## config.mk

```make
export PLATFORM = asap7
export DESIGN_NAME = led_frame_scheduler_flat
export DESIGN_NICKNAME = d
export VERILOG_FILES = /design/src/rtl/led_frame_scheduler_pkg.sv /design/src/rtl/led_frame_scheduler_if.sv /design/src/rtl/led_frame_scheduler_sat_counter.sv /design/src/rtl/led_frame_scheduler.sv /design/src/flat_wrapper.sv
export SDC_FILE = /design/constraint.sdc
export NUM_CORES = 1
export LEC_CHECK = 0
export BUFFER_PORTS_ARGS = -buffer_cell BUFx2_ASAP7_75t_R
export CAP_MARGIN = 25
export CORE_ASPECT_RATIO = 0.5
export CORE_MARGIN = 1
export CORE_UTILIZATION = 30
export CORNER = TC
export DETAILED_ROUTE_END_ITERATION = 16
export PLACE_DENSITY = 0.46
export SLEW_MARGIN = 20
export SYNTH_ARGS = -nofsm -noshare
export SYNTH_HDL_FRONTEND = slang
export SYNTH_HIERARCHICAL = 1
export SYNTH_MINIMUM_KEEP_SIZE = 0
export SYNTH_SLANG_ARGS = --single-unit
```

## constraint.sdc

```tcl
# times in ps, capacitances in fF
create_clock -name clk -period 366 [get_ports clk]
set_input_delay 54.9 -clock clk [delete_from_list [all_inputs] [get_ports clk]]
set_output_delay 54.9 -clock clk [all_outputs]
set_load 0.5 [all_outputs]
```

## src/rtl/led_frame_scheduler_pkg.sv

```systemverilog
// Shared types and elaboration helpers for the LED frame scheduler.
package led_frame_scheduler_pkg;

  typedef enum logic [2:0] {
    IDLE_S = 3'd0,
    VIS_S  = 3'd1,
    HAND_S = 3'd2,
    SEND_S = 3'd3,
    HOLD_S = 3'd4
  } sched_state_t;

  function automatic int frame_cycles(input int freq, input int frame_hz);
    return freq / frame_hz;
  endfunction

  // Counter width for a count range of n values; never below one bit.
  function automatic int cnt_width(input int n);
    return (n <= 2) ? 1 : $clog2(n);
  endfunction

endpackage

```

## src/rtl/led_frame_scheduler_if.sv

```systemverilog
// Control-only link between the scheduler, the note pipeline, LinearVisualizer and LEDDriver2.
interface led_frame_scheduler_if;
  // notes_v is a one-cycle strobe. vis_start/drv_start are start levels held until the
  // stage answers: vis_data_v (level) means the visualizer's output is valid, drv_done low
  // means the driver has taken the frame, drv_done high again means it is idle.
  logic notes_v;
  logic vis_start;
  logic vis_data_v;
  logic drv_start;
  logic drv_done;

  modport master (
    input  notes_v,
    input  vis_data_v,
    input  drv_done,
    output vis_start,
    output drv_start
  );

  modport slave (
    output notes_v,
    output vis_data_v,
    output drv_done,
    input  vis_start,
    input  drv_start
  );
endinterface

```

## src/rtl/led_frame_scheduler_sat_counter.sv

```systemverilog
// Up-counter with synchronous clear that stops at MAX instead of wrapping.
module sat_counter #(
  parameter int         W   = 8,
  parameter logic [W-1:0] MAX = '1
) (
  input  logic         clk,
  input  logic         rst,
  input  logic         en,
  input  logic         clr,
  output logic [W-1:0] q
);

  always_ff @(posedge clk or negedge rst) begin
    if (!rst) begin
      q <= '0;
    end else if (clr) begin
      q <= '0;
    end else if (en && (q != MAX)) begin
      q <= q + W'(1);
    end
  end

endmodule

```

## src/rtl/led_frame_scheduler.sv

```systemverilog
// Frame sequencer: one visualizer pass then one LED refresh per note set, rate limited,
// with overrun counting and a per-frame watchdog.
module led_frame_scheduler
  import led_frame_scheduler_pkg::*;
#(
  parameter int FREQ        = 12_500_000,
  parameter int FRAME_HZ    = 60,
  parameter int TIMEOUT_CYC = FREQ / 50,
  parameter int DROP_W      = 8
) (
  input  logic                  clk,
  input  logic                  rst,
  led_frame_scheduler_if.master bus,
  output logic                  busy,
  output logic                  frame_pulse,
  output logic [DROP_W-1:0]     dropped,
  output logic                  err_timeout,
  output sched_state_t          dbg_state
);

  localparam int FRAME_CYC = frame_cycles(FREQ, FRAME_HZ);
  localparam int FT_W      = cnt_width(FRAME_CYC);
  localparam int WD_W      = cnt_width(TIMEOUT_CYC);
  localparam logic [FT_W-1:0] FT_MAX = FT_W'(FRAME_CYC - 1);
  localparam logic [WD_W-1:0] WD_MAX = WD_W'(TIMEOUT_CYC - 1);

  sched_state_t    state;
  sched_state_t    next_state;
  logic            pending;
  logic            pending_n;
  logic            drop_inc;
  logic            vis_entry;
  logic            active;
  logic            wd_hit;
  logic [FT_W-1:0] ft_q;
  logic [WD_W-1:0] wd_q;

  assign dbg_state = state;

  always_comb begin
    next_state = state;
    pending_n  = pending;
    drop_inc   = 1'b0;
    active     = (state == VIS_S) || (state == HAND_S) || (state == SEND_S);
    wd_hit     = active && (wd_q >= WD_MAX);

    case (state)
      IDLE_S: if (bus.notes_v || pending) next_state = VIS_S;
      VIS_S:  if (bus.vis_data_v)         next_state = HAND_S;
      HAND_S: if (!bus.drv_done)          next_state = SEND_S;
      SEND_S: if (bus.drv_done)           next_state = HOLD_S;
      HOLD_S: if (ft_q >= FT_MAX)         next_state = pending ? VIS_S : IDLE_S;
      default:                            next_state = IDLE_S;
    endcase

    // A hung stage abandons the frame; a queued note set survives the abort.
    if (wd_hit) next_state = IDLE_S;

    vis_entry = (next_state == VIS_S) && (state != VIS_S);

    // Entering VIS consumes the queued set; a strobe on a HOLD->VIS edge re-queues.
    if (vis_entry) begin
      pending_n = (state != IDLE_S) && bus.notes_v;
    end else if (bus.notes_v && (state != IDLE_S)) begin
      pending_n = 1'b1;
      drop_inc  = pending;
    end
  end

  always_ff @(posedge clk or negedge rst) begin
    if (!rst) begin
      state         <= IDLE_S;
      pending       <= 1'b0;
      bus.vis_start <= 1'b0;
      bus.drv_start <= 1'b0;
      busy          <= 1'b0;
      frame_pulse   <= 1'b0;
      err_timeout   <= 1'b0;
    end else begin
      state         <= next_state;
      pending       <= pending_n;
      bus.vis_start <= (next_state == VIS_S) || (next_state == HAND_S);
      bus.drv_start <= (next_state == HAND_S);
      busy          <= (next_state != IDLE_S);
      frame_pulse   <= (state == SEND_S) && (next_state == HOLD_S);
      if (wd_hit) err_timeout <= 1'b1;
    end
  end

  sat_counter #(.W(FT_W), .MAX(FT_MAX)) u_frame_timer (
    .clk (clk),
    .rst (rst),
    .en  (1'b1),
    .clr (vis_entry),
    .q   (ft_q)
  );

  sat_counter #(.W(WD_W), .MAX(WD_MAX)) u_watchdog (
    .clk (clk),
    .rst (rst),
    .en  (active),
    .clr (vis_entry),
    .q   (wd_q)
  );

  sat_counter #(.W(DROP_W)) u_dropped (
    .clk (clk),
    .rst (rst),
    .en  (drop_inc),
    .clr (1'b0),
    .q   (dropped)
  );

endmodule

```

## src/flat_wrapper.sv

```systemverilog
// flat-port wrapper written by rule: the top's interface ports become plain ports
module led_frame_scheduler_flat import led_frame_scheduler_pkg::*;
#(
  parameter int FREQ        = 12_500_000,
  parameter int FRAME_HZ    = 60,
  parameter int TIMEOUT_CYC = FREQ / 50,
  parameter int DROP_W      = 8
)
  (clk, rst, busy, frame_pulse, dropped, err_timeout, dbg_state, bus_notes_v, bus_vis_data_v, bus_drv_done, bus_vis_start, bus_drv_start);
  led_frame_scheduler_if bus_i ();
  input  logic clk;
  input  logic rst;
  output logic busy;
  output logic frame_pulse;
  output logic [DROP_W-1:0] dropped;
  output logic err_timeout;
  output sched_state_t dbg_state;
  input wire logic [$bits(bus_i.notes_v)-1:0] bus_notes_v;
  input wire logic [$bits(bus_i.vis_data_v)-1:0] bus_vis_data_v;
  input wire logic [$bits(bus_i.drv_done)-1:0] bus_drv_done;
  output wire logic [$bits(bus_i.vis_start)-1:0] bus_vis_start;
  output wire logic [$bits(bus_i.drv_start)-1:0] bus_drv_start;
  assign bus_i.notes_v = bus_notes_v;
  assign bus_i.vis_data_v = bus_vis_data_v;
  assign bus_i.drv_done = bus_drv_done;
  assign bus_vis_start = bus_i.vis_start;
  assign bus_drv_start = bus_i.drv_start;
  led_frame_scheduler #(.FREQ(FREQ), .FRAME_HZ(FRAME_HZ), .TIMEOUT_CYC(TIMEOUT_CYC), .DROP_W(DROP_W)) u_core (.clk(clk), .rst(rst), .bus(bus_i), .busy(busy), .frame_pulse(frame_pulse), .dropped(dropped), .err_timeout(err_timeout), .dbg_state(dbg_state));
endmodule
```

==> impl_results.md, run 1 <==
- CP Class: flip-flop to flip-flop
- M4 WL: 42 um
- Sum Neg Setup Slack: 0 ps
- Peak Freq: 2.85 GHz
- Post-route antenna net violation count: 0
- Synth top area share: 41.8%
- H-tree Lvls: 2
- Seq cells post-synth: 53
- Asr flop ratio synth: 100%
- Final wirelength: 900 um
- Routability cong.: 0.559
- Avg Inst Size Synth: 0.137 um2
- Hold_buf cts: 0
- Crit path time final: 351 ps
- Synth area leaders: DFFASRHQNx1 (42%), INVx1 (5.3%), OR3x1 (4.9%)
- RSZ-0062 raised after global routing: false
- Clk_skew: 4.76 ps
- Num rows: 32
- Max-cap violation count: 0
- Root buffer cell: BUFx4
- Clock Latency Late Sink: 61 ps
- Critical Path RT: 412 ps
- TritonCTS clock tree: done
- Most common cell after layout, fill and taps aside: TIEHIx1
- Total I/O pin count: 21
- Cell count after synthesis: 350
- Slew Viols, Final: 0
- Number of port buffers: 20
- Period utilization: 96.0%
- Yosys warns: 36
- M2 Routed Length: 424 um
- Routed len/inst: 1.73 um
- Fillcell total: 791
- Vias in the first global route: 2999
- CTS sink cnt: 53
- Lkg Pwr: 42.9 nW
- DR vias: 3283
- CP endpoint kind: flip-flop
- Final setup violation count: 0
- Post-Place Cells: 513
- Critical-path maximum fanout: 6
- Area growth syn-to-layout: 17.5%
- Pre-antenna DRT Iters: 3
- GRT Util Overall: 5.23%
- Register area share after synthesis: 41.8%
- Post-CTS setup repair buffer count: 0
- Die Ht: 11.0 um
- Peak VDD IR: 0.00200 V
- Commonest cells after routing, fill and taps aside: TIEHIx1 (59), INVx1 (57), DFFASRHQNx1 (53)
- CP Data Arrival Time: 397 ps
- Non-Filler Instances: 521
- P per Cell Area: 9010 nW/um2
- Dominant synthesized flop cell: DFFASRHQNx1
- Initial core utilization: 31.1%
- Cts bufs inserted: 5
- Fraction of layout cells with a size suffix above 1: 28.7%
- DIE AREA: 218 um2
- Avg Vias per Cell: 6.30
- M3 wire length: 418 um
- Slew margin rel.: 52.9%
- Gr ovfl total: 0
- Worst R2R Path Depth: 9
- Tightest Pin Transition: 151 ps
- Cell taking the most area after synthesis: DFFASRHQNx1
- Clock Pin Slew Worst Setup and Hold Paths: 32 ps
- Nets: 461
- Hold WC Path Type: primary input to asynchronous set/reset pin
- Drt first-iter violations: 95
- Largest net degree at the start of global routing: 32
- N_diodes: 0
- Clk buf depth: 2
- Die Wd: 19.9 um
- Global-route wire length before repair: 1470 um
- Netlist cell types: 40
- Status: complete, no violations
- Post-Syn Area: 48.1 um2
- Dpl hpwl: 687 um
- Endpoints failing hold: 0
- Drt drc: 0
- Core area: 154 um2
- Critical path launch point type: flip-flop
power breakdown:
| group | switching, mW | internal (mW) |
|---|---|---|
| Clock | 0.0609 | 0.0293 |
| Combinational | 0.135 | 0.104 |
| Sequential | 0.0312 | 0.148 |
registers in the layout, indices dropped and copies added (netlist names):
name	cells
u_core/u_frame_timer/q	18
u_core/u_watchdog/q	18
u_core/u_dropped/q	8
u_core/dbg_state	3
u_core/bus.drv_start	1
u_core/bus.vis_start	1
u_core/busy	1
u_core/err_timeout	1
u_core/frame_pulse	1
u_core/pending	1
cell usage after synthesis (2+ instances only):
library cell,instances
INVx1,58
DFFASRHQNx1,53
OR3x1,27
AND3x1,23
AND2x2,18
NAND2x1,17
OA21x2,14
NOR2x1,13
OR4x1,12
OAI21x1,11
AOI21x1,9
OR2x2,9
OR5x1,9
OA211x2,8
AND4x1,6
AO21x1,6
XNOR2x1,6
AOI211x1,5
INVx2,5
XNOR2x2,5
BUFx2,4
TIEHIx1,4
BUFx6f,3
OR4x2,3
AND2x4,2
AND5x1,2
AO31x2,2
NAND3x1,2
NOR3x1,2
OA31x2,2
layout make-up:
cell class | count | area, um2 | share of cell area [%]
well taps | 64 | 1.87 | 3.30
repair buffers | 49 | 4.11 | 7.28
clock buffers | 5 | 0.510 | 0.903
inverters | 63 | 2.84 | 5.03
multi-input cells | 220 | 24.0 | 42.5
tie cells | 64 | 2.80 | 4.95
flip-flops and latches | 53 | 20.1 | 35.6
clock inverters | 3 | 0.262 | 0.465
through the flow:
step	util (%)	area (um2)	hold WS, ps	setup WS (ps)	power (mW)
after floorplan	-	50.7	33.7	12.3	0.375
after global placement	36.1	55.7	60.1	21.1	0.426
after detailed placement	36.1	55.7	59.8	19.1	0.425
after CTS	36.6	56.5	16.8	14.9	0.515
after global routing	36.6	56.5	17.5	1.94	0.536
final	36.6	56.5	15.6	14.7	0.509
worst max-delay path: stages, from the launching register on:
cell,delay (ps)
DFFASRHQNx1,73
INVx2,21
OR2x2,27
OR5x1,53
NOR3x1,23
OAI21x1,19
OA21x2,37
NAND2x1,29
OR2x2,29
OA211x2,25
worst paths after layout:
path	from	endpoint	slack, ps
min in group clk	bus_notes_v	u_core/pending	35
min	rst	u_core/u_frame_timer/q[6]	16
max	u_core/u_frame_timer/q[14]	u_core/u_dropped/q[3]	15
max in group asynchronous	rst	u_core/u_dropped/q[1]	259
min reg2reg	u_core/err_timeout	u_core/err_timeout	58
max reg2reg	u_core/u_frame_timer/q[14]	u_core/u_dropped/q[3]	15
per-layer routing:
metal / global-route usage [%] / share of wire, %
M2: 13.4 / 47
M3: 9.72 / 46
M4: 1.45 / 4.7
M5: 1.01 / 1.6
M6: 0 / 0
M7: 0 / 0
cells by family (layout without fill, tap and decap cells):
kind of cell	count (synthesis)	after routing	synth area share, %
other	5	64	0.455
buffers and inverters	72	120	7.82
XOR/XNOR	11	11	3.85
AND/OR/NAND/NOR	148	148	30.1
flip-flops	53	53	41.8
AO/OA/AOI/OAI	61	61	15.9
repair_timing:
action | CTS | global route
resized for setup | 0 | 1
endpoints found under the setup margin | 0 | 1
hold endpoints to repair | 0 | 0
Power figures use the tool's default switching activity.
==> run 2, diff against run 1 <==
- BUFFER_PORTS_ARGS: -buffer_cell BUFx2_ASAP7_75t_R -> not set
- CTS_CLUSTER_SIZE: not set -> 14
- DONT_BUFFER_PORTS: not set -> 1
- PLACE_DENSITY: 0.46 -> 0.45
- SKIP_LAST_GASP: not set -> 1
==> impl_results.md, run 2 (synthesized netlist as in run 1, its figures left out) <==
- Capture point of the worst reg-to-reg path: u_core/u_dropped/q[3]
- CP endpoint kind: flip-flop
- Slew Viols, Final: 0 (unchanged)
- Worst R2R Path Depth: 9 (unchanged)
- Hold WC Path Type: primary input to flip-flop
- Root buffer cell: BUFx4
- RSZ-0062 raised after global routing: false
- Slowest CP cell: DFFASRHQNx1
- M3 wire length: 427 um (+2.2%)
- Area growth syn-to-layout: 17.2%
- Largest net degree at the start of global routing: 54 (+69%)
- Critical path launch point type: flip-flop
- DR vias: 3255 (-0.85%)
- Vias in the first global route: 3004 (+0.17%)
- P per Cell Area: 9020 nW/um2 (about the same)
- Core area: 154 um2 (unchanged)
- Clk_skew: 4.96 ps (+0.192 ps)
- Post-route antenna net violation count: 0 (unchanged)
- M4 WL: 37 um (-12%)
- Fraction of layout cells with a size suffix above 1: 26.8% (-1.8 points)
- Post-Place Cells: 498 (-2.9%)
- Nets: 451 (-2.2%)
- N_diodes: 0 (unchanged)
- Slew margin rel.: 70.6% (+18 points)
- Int Pwr: 279 uW (-1.1%)
- Clk buf depth: 2 (unchanged)
- TritonCTS clock tree: done
- Routability cong.: 0.556 (-0.50%)
- CP Class: flip-flop to flip-flop
- Share of total power in combinational logic: 46.4% (-0.6 points)
- Dpl hpwl: 698 um (+1.6%)
- Total I/O pin count: 21 (unchanged)
- Min-delay src: bus_notes_v
- Clock Latency Late Sink: 61 ps (about the same)
- M2 Routed Length: 442 um (+4.2%)
- Most common cell after layout, fill and taps aside: TIEHIx1
- CP peak stage delay: 67 ps (-6 ps)
- H-tree Lvls: 2 (unchanged)
- GRT Util Overall: 5.36% (+0.13 points)
- Avg Vias per Cell: 6.37 (+1.1%)
- Worst Setup Slack, final: 15.2 ps (+0.421 ps)
- Sequential share of power: 34.9% (-0.4 points)
- Clock power share: 18.7% (+1.0 points)
- Hold Path Depth: 3
- CP cell instances: INVx1 > AOI211x1 > OR5x1 > NAND3x1 > OAI21x1 > OA21x2 > NAND2x1 > OR2x2 > OA211x2
- Drt drc: 0 (unchanged)
- Final wirelength: 926 um (+2.9%)
- Pre-CTS WS: 18.2 ps (-0.828 ps)
- Routed len/inst: 1.81 um (+4.9%)
- Status: complete, no violations
- Critical-path maximum fanout: 6 (unchanged)
- Clock Pin Slew Worst Setup and Hold Paths: 34 ps (+2 ps)
- Drt first-iter violations: 56 (-41%)
- Gr ovfl total: 0 (unchanged)
- CP Data Arrival Time: 397 ps (about the same)
- Fin area: 56.4 um2 (-0.26%)
- Crit path time final: 351 ps (-0.421 ps)
- Critical Path RT: 412 ps (about the same)
- Reg-to-reg slack, setup: 15 ps (about the same)
- DIE AREA: 218 um2 (unchanged)
- Tightest Pin Transition: 93.9 ps (-56.9 ps)
- Period utilization: 95.9% (-0.12 points)
- Number of port buffers: 0 (-100%)
- Pre-antenna DRT Iters: 3 (unchanged)
- Initial core utilization: 31.1% (unchanged)
- Total power: 508 uW (-0.19%)
- Peak VDD IR: 0.00277 V (+39%)
- Top Registers: u_core/u_frame_timer/q x18, u_core/u_watchdog/q x18, u_core/u_dropped/q x8
- FF-to-FF Start: u_core/u_frame_timer/q[13]
- Sum Neg Setup Slack: 0 ps (unchanged)
- Max-cap violation count: 0 (unchanged)
- Final core occ: 36.5% (-0.094 points)
- Num rows: 32 (unchanged)
- Cts bufs inserted: 5 (unchanged)
- Peak Freq: 2.85 GHz (+0.12%)
- Area of placed instances: 54.6 um2 (-1.9%)
- Die Ht: 11.0 um (unchanged)
- Lkg Pwr: 42.7 nW (-0.29%)
- Final hold slack: 15.6 ps (+0.0108 ps)
- Endpoints failing hold: 0 (unchanged)
- Final setup violation count: 0 (unchanged)
- Die Wd: 19.9 um (unchanged)
- Switching share of power: 45.1% (+0.52 points)
- Commonest cells after routing, fill and taps aside: TIEHIx1 (59), INVx1 (58), DFFASRHQNx1 (53)
- CTS sink cnt: 53 (unchanged)
- Non-Filler Instances: 511 (-1.9%)
- Hold EP: u_core/pending
- Cts repair resizes: 0 (unchanged)
- Global-route wire length before repair: 1490 um (+1.8%)
- Psw: 229 uW (+0.96%)
[run 2: power groups by stage]
stage / Sequential [mW] / Clock, mW / Combinational [mW]
CTS: 0.178 / 0.0973 / 0.237
finish: 0.177 / 0.0949 / 0.236
floorplan: 0.177 / 0 / 0.198
global placement: 0.182 / 0 / 0.233
global route: 0.180 / 0.102 / 0.251
detailed placement: 0.182 / 0 / 0.233
[run 2: what timing repair did]
action	4_1_cts	5_1_grt
endpoints found under the setup margin	0	2
hold buffers	1	1
setup buffers	0	1
endpoints found under the hold margin	53	2
[run 2: how the worst max path moves through the flow]
| stage | startpoint | end | slack [ps] | depth (start not counted) |
|---|---|---|---|---|
| after detailed placement | u_core/u_frame_timer/q[14] | u_core/u_dropped/q[3] | 18 | 9 |
| after global routing | u_core/u_watchdog/q[15] | u_core/u_frame_timer/q[6] | 0.9 | 9 |
| final | u_core/u_frame_timer/q[13] | u_core/u_dropped/q[3] | 15 | 9 |
| after global placement | u_core/u_frame_timer/q[14] | u_core/u_dropped/q[3] | 17 | 9 |
| after floorplan | u_core/u_frame_timer/q[13] | u_core/u_watchdog/q[13] | 12 | 9 |
| after CTS | u_core/u_frame_timer/q[14] | u_core/u_dropped/q[3] | 14 | 9 |
[run 2: critical path, delay by kind of cell (launching register included)]
kind | cells | cell delay, ps
AOI/OAI and AO/OA | 4 | 107
DFF | 1 | 67
buffers and inverters | 1 | 20
and+or+nand+nor | 4 | 139
[run 2: metal layers]
layer | global-route usage (%) | part of all wire, %
M2 | 13.7 | 48
M4 | 1.45 | 4.0
M6 | 0 | 0
M3 | 10.1 | 46
M5 | 0.932 | 1.9
M7 | 0 | 0
[run 2: cell type report]
type | count | area (um2)
Tie cell | 64 | 2.80
Multi-Input combinational cell | 220 | 24.0
Clock buffer | 5 | 0.510
Clock inverter | 3 | 0.510
Inverter | 63 | 2.83
Sequential cell | 53 | 20.1
Tap cell | 64 | 1.87
Timing Repair Buffer | 39 | 3.73
Fill cell | 816 | 98.1
==> run 3, diff against run 2 <==
- CELL_PAD_IN_SITES_DETAIL_PLACEMENT: not set -> 0
- CELL_PAD_IN_SITES_GLOBAL_PLACEMENT: not set -> 1
- PLACE_DENSITY: 0.45 -> 0.52
==> impl_results.md, run 3 (synthesized netlist as in run 1, its figures left out) <==
- Status: complete, no violations
- H-tree Lvls: 2 (unchanged)
- Sequential share of power: 34.9% (about the same)
- DR vias: 3378 (+3.8%)
- Post-Place Cells: 496 (-0.40%)
- P per Cell Area: 9200 nW/um2 (+2.0%)
- GRT Util Overall: 5.34% (-0.020 points)
- Crit path time final: 353 ps (+1.87 ps)
- Critical path launch point type: flip-flop
- Routability cong.: 0.542 (-2.6%)
- Register area: 20.1 um2 (unchanged)
- Max-cap violation count: 0 (unchanged)
- Num rows: 32 (unchanged)
- Number of port buffers: 0 (unchanged)
- M4 WL: 51 um (+38%)
- Most common cell after layout, fill and taps aside: TIEHIx1
- M2 Routed Length: 420 um (-5.0%)
- Clk buf depth: 2 (unchanged)
- Drt drc: 0 (unchanged)
- Pre-antenna DRT Iters: 2 (-1)
- GR Layer Usage M3: 10.5% (+0.41 points)
- Critical Path RT: 412 ps (about the same)
- Post-CTS setup repair buffer count: 0 (unchanged)
- Fraction of layout cells with a size suffix above 1: 26.4% (-0.49 points)
- Nets: 448 (-0.67%)
- Clock Latency Late Sink: 61 ps (about the same)
- CTS sink cnt: 53 (unchanged)
- Initial core utilization: 31.1% (unchanged)
- Clock Pin Slew Worst Setup and Hold Paths: 32 ps (-2 ps)
- Core area: 154 um2 (unchanged)
- Non-Filler Instances: 508 (-0.59%)
- Global-route wire length before repair: 1500 um (+0.60%)
- Final wirelength: 933 um (+0.76%)
- Share of total power in combinational logic: 45.3% (-1.1 points)
- Fillcell total: 780 (-4.4%)
- Slew margin rel.: 74.2% (+3.6 points)
- Slowest CP cell: DFFASRHQNx1
- Slew Viols, Final: 0 (unchanged)
- Area of the multi-input gates: 24.0 um2 (unchanged)
- Tightest Pin Transition: 82.5 ps (-11.4 ps)
- Total I/O pin count: 21 (unchanged)
- Period utilization: 96.4% (+0.51 points)
- Grt M4 use: 1.65% (+0.20 points)
- Final setup violation count: 0 (unchanged)
- Largest net degree at the start of global routing: 54 (unchanged)
- Routed len/inst: 1.84 um (+1.4%)
- Hold WC Path Type: primary input to asynchronous set/reset pin
- Area growth syn-to-layout: 16.4%
- Dpl hpwl: 708 um (+1.5%)
- M2 usage: 12.9% (-0.82 points)
- Sum Neg Setup Slack: 0 ps (unchanged)
- Gr ovfl total: 0 (unchanged)
- Peak VDD IR: 0.00196 V (-29%)
- Switching share of power: 44.0% (-1.1 points)
- Clk_skew: 4.16 ps (-0.792 ps)
- CP Class: flip-flop to flip-flop
- Commonest cells after routing, fill and taps aside: TIEHIx1 (59), INVx1 (58), DFFASRHQNx1 (53)
- CP Data Arrival Time: 398 ps (about the same)
- Vias in the first global route: 3110 (+3.5%)
- TritonCTS clock tree: done
- GRT busiest layer: M2
- Int Pwr: 288 uW (+3.4%)
- Cts repair resizes: 0 (unchanged)
- Clock power share: 19.8% (+1.1 points)
- Endpoints failing hold: 0 (unchanged)
- Top Registers: u_core/u_frame_timer/q x18, u_core/u_watchdog/q x18, u_core/u_dropped/q x8
- Lkg Pwr: 42.3 nW (-0.97%)
- CP peak stage delay: 72 ps (+4 ps)
- Avg Vias per Cell: 6.65 (+4.4%)
- Final hold slack: 10.9 ps (-4.70 ps)
- Total power: 515 uW (+1.3%)
- Die Ht: 11.0 um (unchanged)
- Psw: 227 uW (-1.1%)
- CP cell instances: INVx2 > OR2x2 > OR5x1 > NOR3x1 > OAI21x1 > OA21x2 > NAND2x1 > OR2x2 > OA211x2
- Post-route antenna net violation count: 0 (unchanged)
- Cts bufs inserted: 5 (unchanged)
- Drt first-iter violations: 48 (-14%)
- Root buffer cell: BUFx4
- Critical-path maximum fanout: 6 (unchanged)
- CP endpoint kind: flip-flop
- M3 wire length: 441 um (+3.3%)
- Die Wd: 19.9 um (unchanged)
- N_diodes: 0 (unchanged)
- Crit path top cell by count: OR2x2
- RSZ-0062 raised after global routing: false
- Peak Freq: 2.84 GHz (-0.53%)
- DIE AREA: 218 um2 (unchanged)
run 3: cell types whose count changed in the layout (fill, tap and decap cells not counted):
cell and change:
INVx5 -1, INVx6 +1, BUFx6f -2, BUFx16f -1
BUFx3 -2, BUFx10 +1, BUFx12f +2, CKINVDCx5p33 -1
run 3: final timing paths:
path | from | end | slack, ps | cells after the start
worst max register to register | u_core/u_frame_timer/q[14] | u_core/u_dropped/q[3] | 13 | 9
worst max-delay path | u_core/u_frame_timer/q[14] | u_core/u_dropped/q[3] | 13 | 9
max in group asynchronous | rst | u_core/u_watchdog/q[0] | 263 | 4
min in group clk | bus_drv_done | u_core/dbg_state[2] | 17 | 2
worst min-delay path | rst | u_core/u_frame_timer/q[6] | 11 | 2
worst min register to register | u_core/err_timeout | u_core/err_timeout | 55 | 1
run 3: metal layers:
layer  part of all wire (%)  vias up
M7                        0        -
M6                        0        0
M5                      2.0        0
M4                      5.5       20
M3                       47      120
M2                       45     1939
M1                        -     1299
run 3: power by group through the flow:
stage                     combinational, mW  sequential (mW)  clock (mW)
after CTS                             0.234            0.180       0.104
after global routing                  0.248            0.183       0.109
after global placement                0.231            0.184           0
after detailed placement              0.230            0.184           0
after floorplan                       0.198            0.177           0
final                                 0.233            0.180       0.102
run 3: metrics by stage:
stage,util [%],setup WS [ps],cell area (um2)
global route,36.3,3.84,56.0
detailed placement,35.2,20.3,54.4
CTS,35.9,15.4,55.4
global placement,35.2,24.3,54.4
floorplan,-,12.3,50.7
finish,36.3,13.3,56.0
run 3: critical path: cells and delay by family (launching register included):
family | cells | cell delay [ps]
AO/OA/AOI/OAI | 3 | 81
buffers and inverters | 1 | 21
flip-flops | 1 | 72
AND/OR/NAND/NOR | 5 | 161
run 3: timing repair:
| item | in CTS | in global routing |
|---|---|---|
| setup endpoints to repair | 0 | 0 |
| hold buffers | 1 | 1 |
| hold endpoints to repair | 53 | 13 |
run 3: area by class of cell:
type	instances	share of cell area, %
Clock inverter	2	0.365
Timing Repair Buffer	36	6.20
Clock buffer	6	1.28
Tap cell	64	3.33
Tie cell	64	5.00
Multi-Input combinational cell	220	42.9
Inverter	63	5.05
Sequential cell	53	35.9
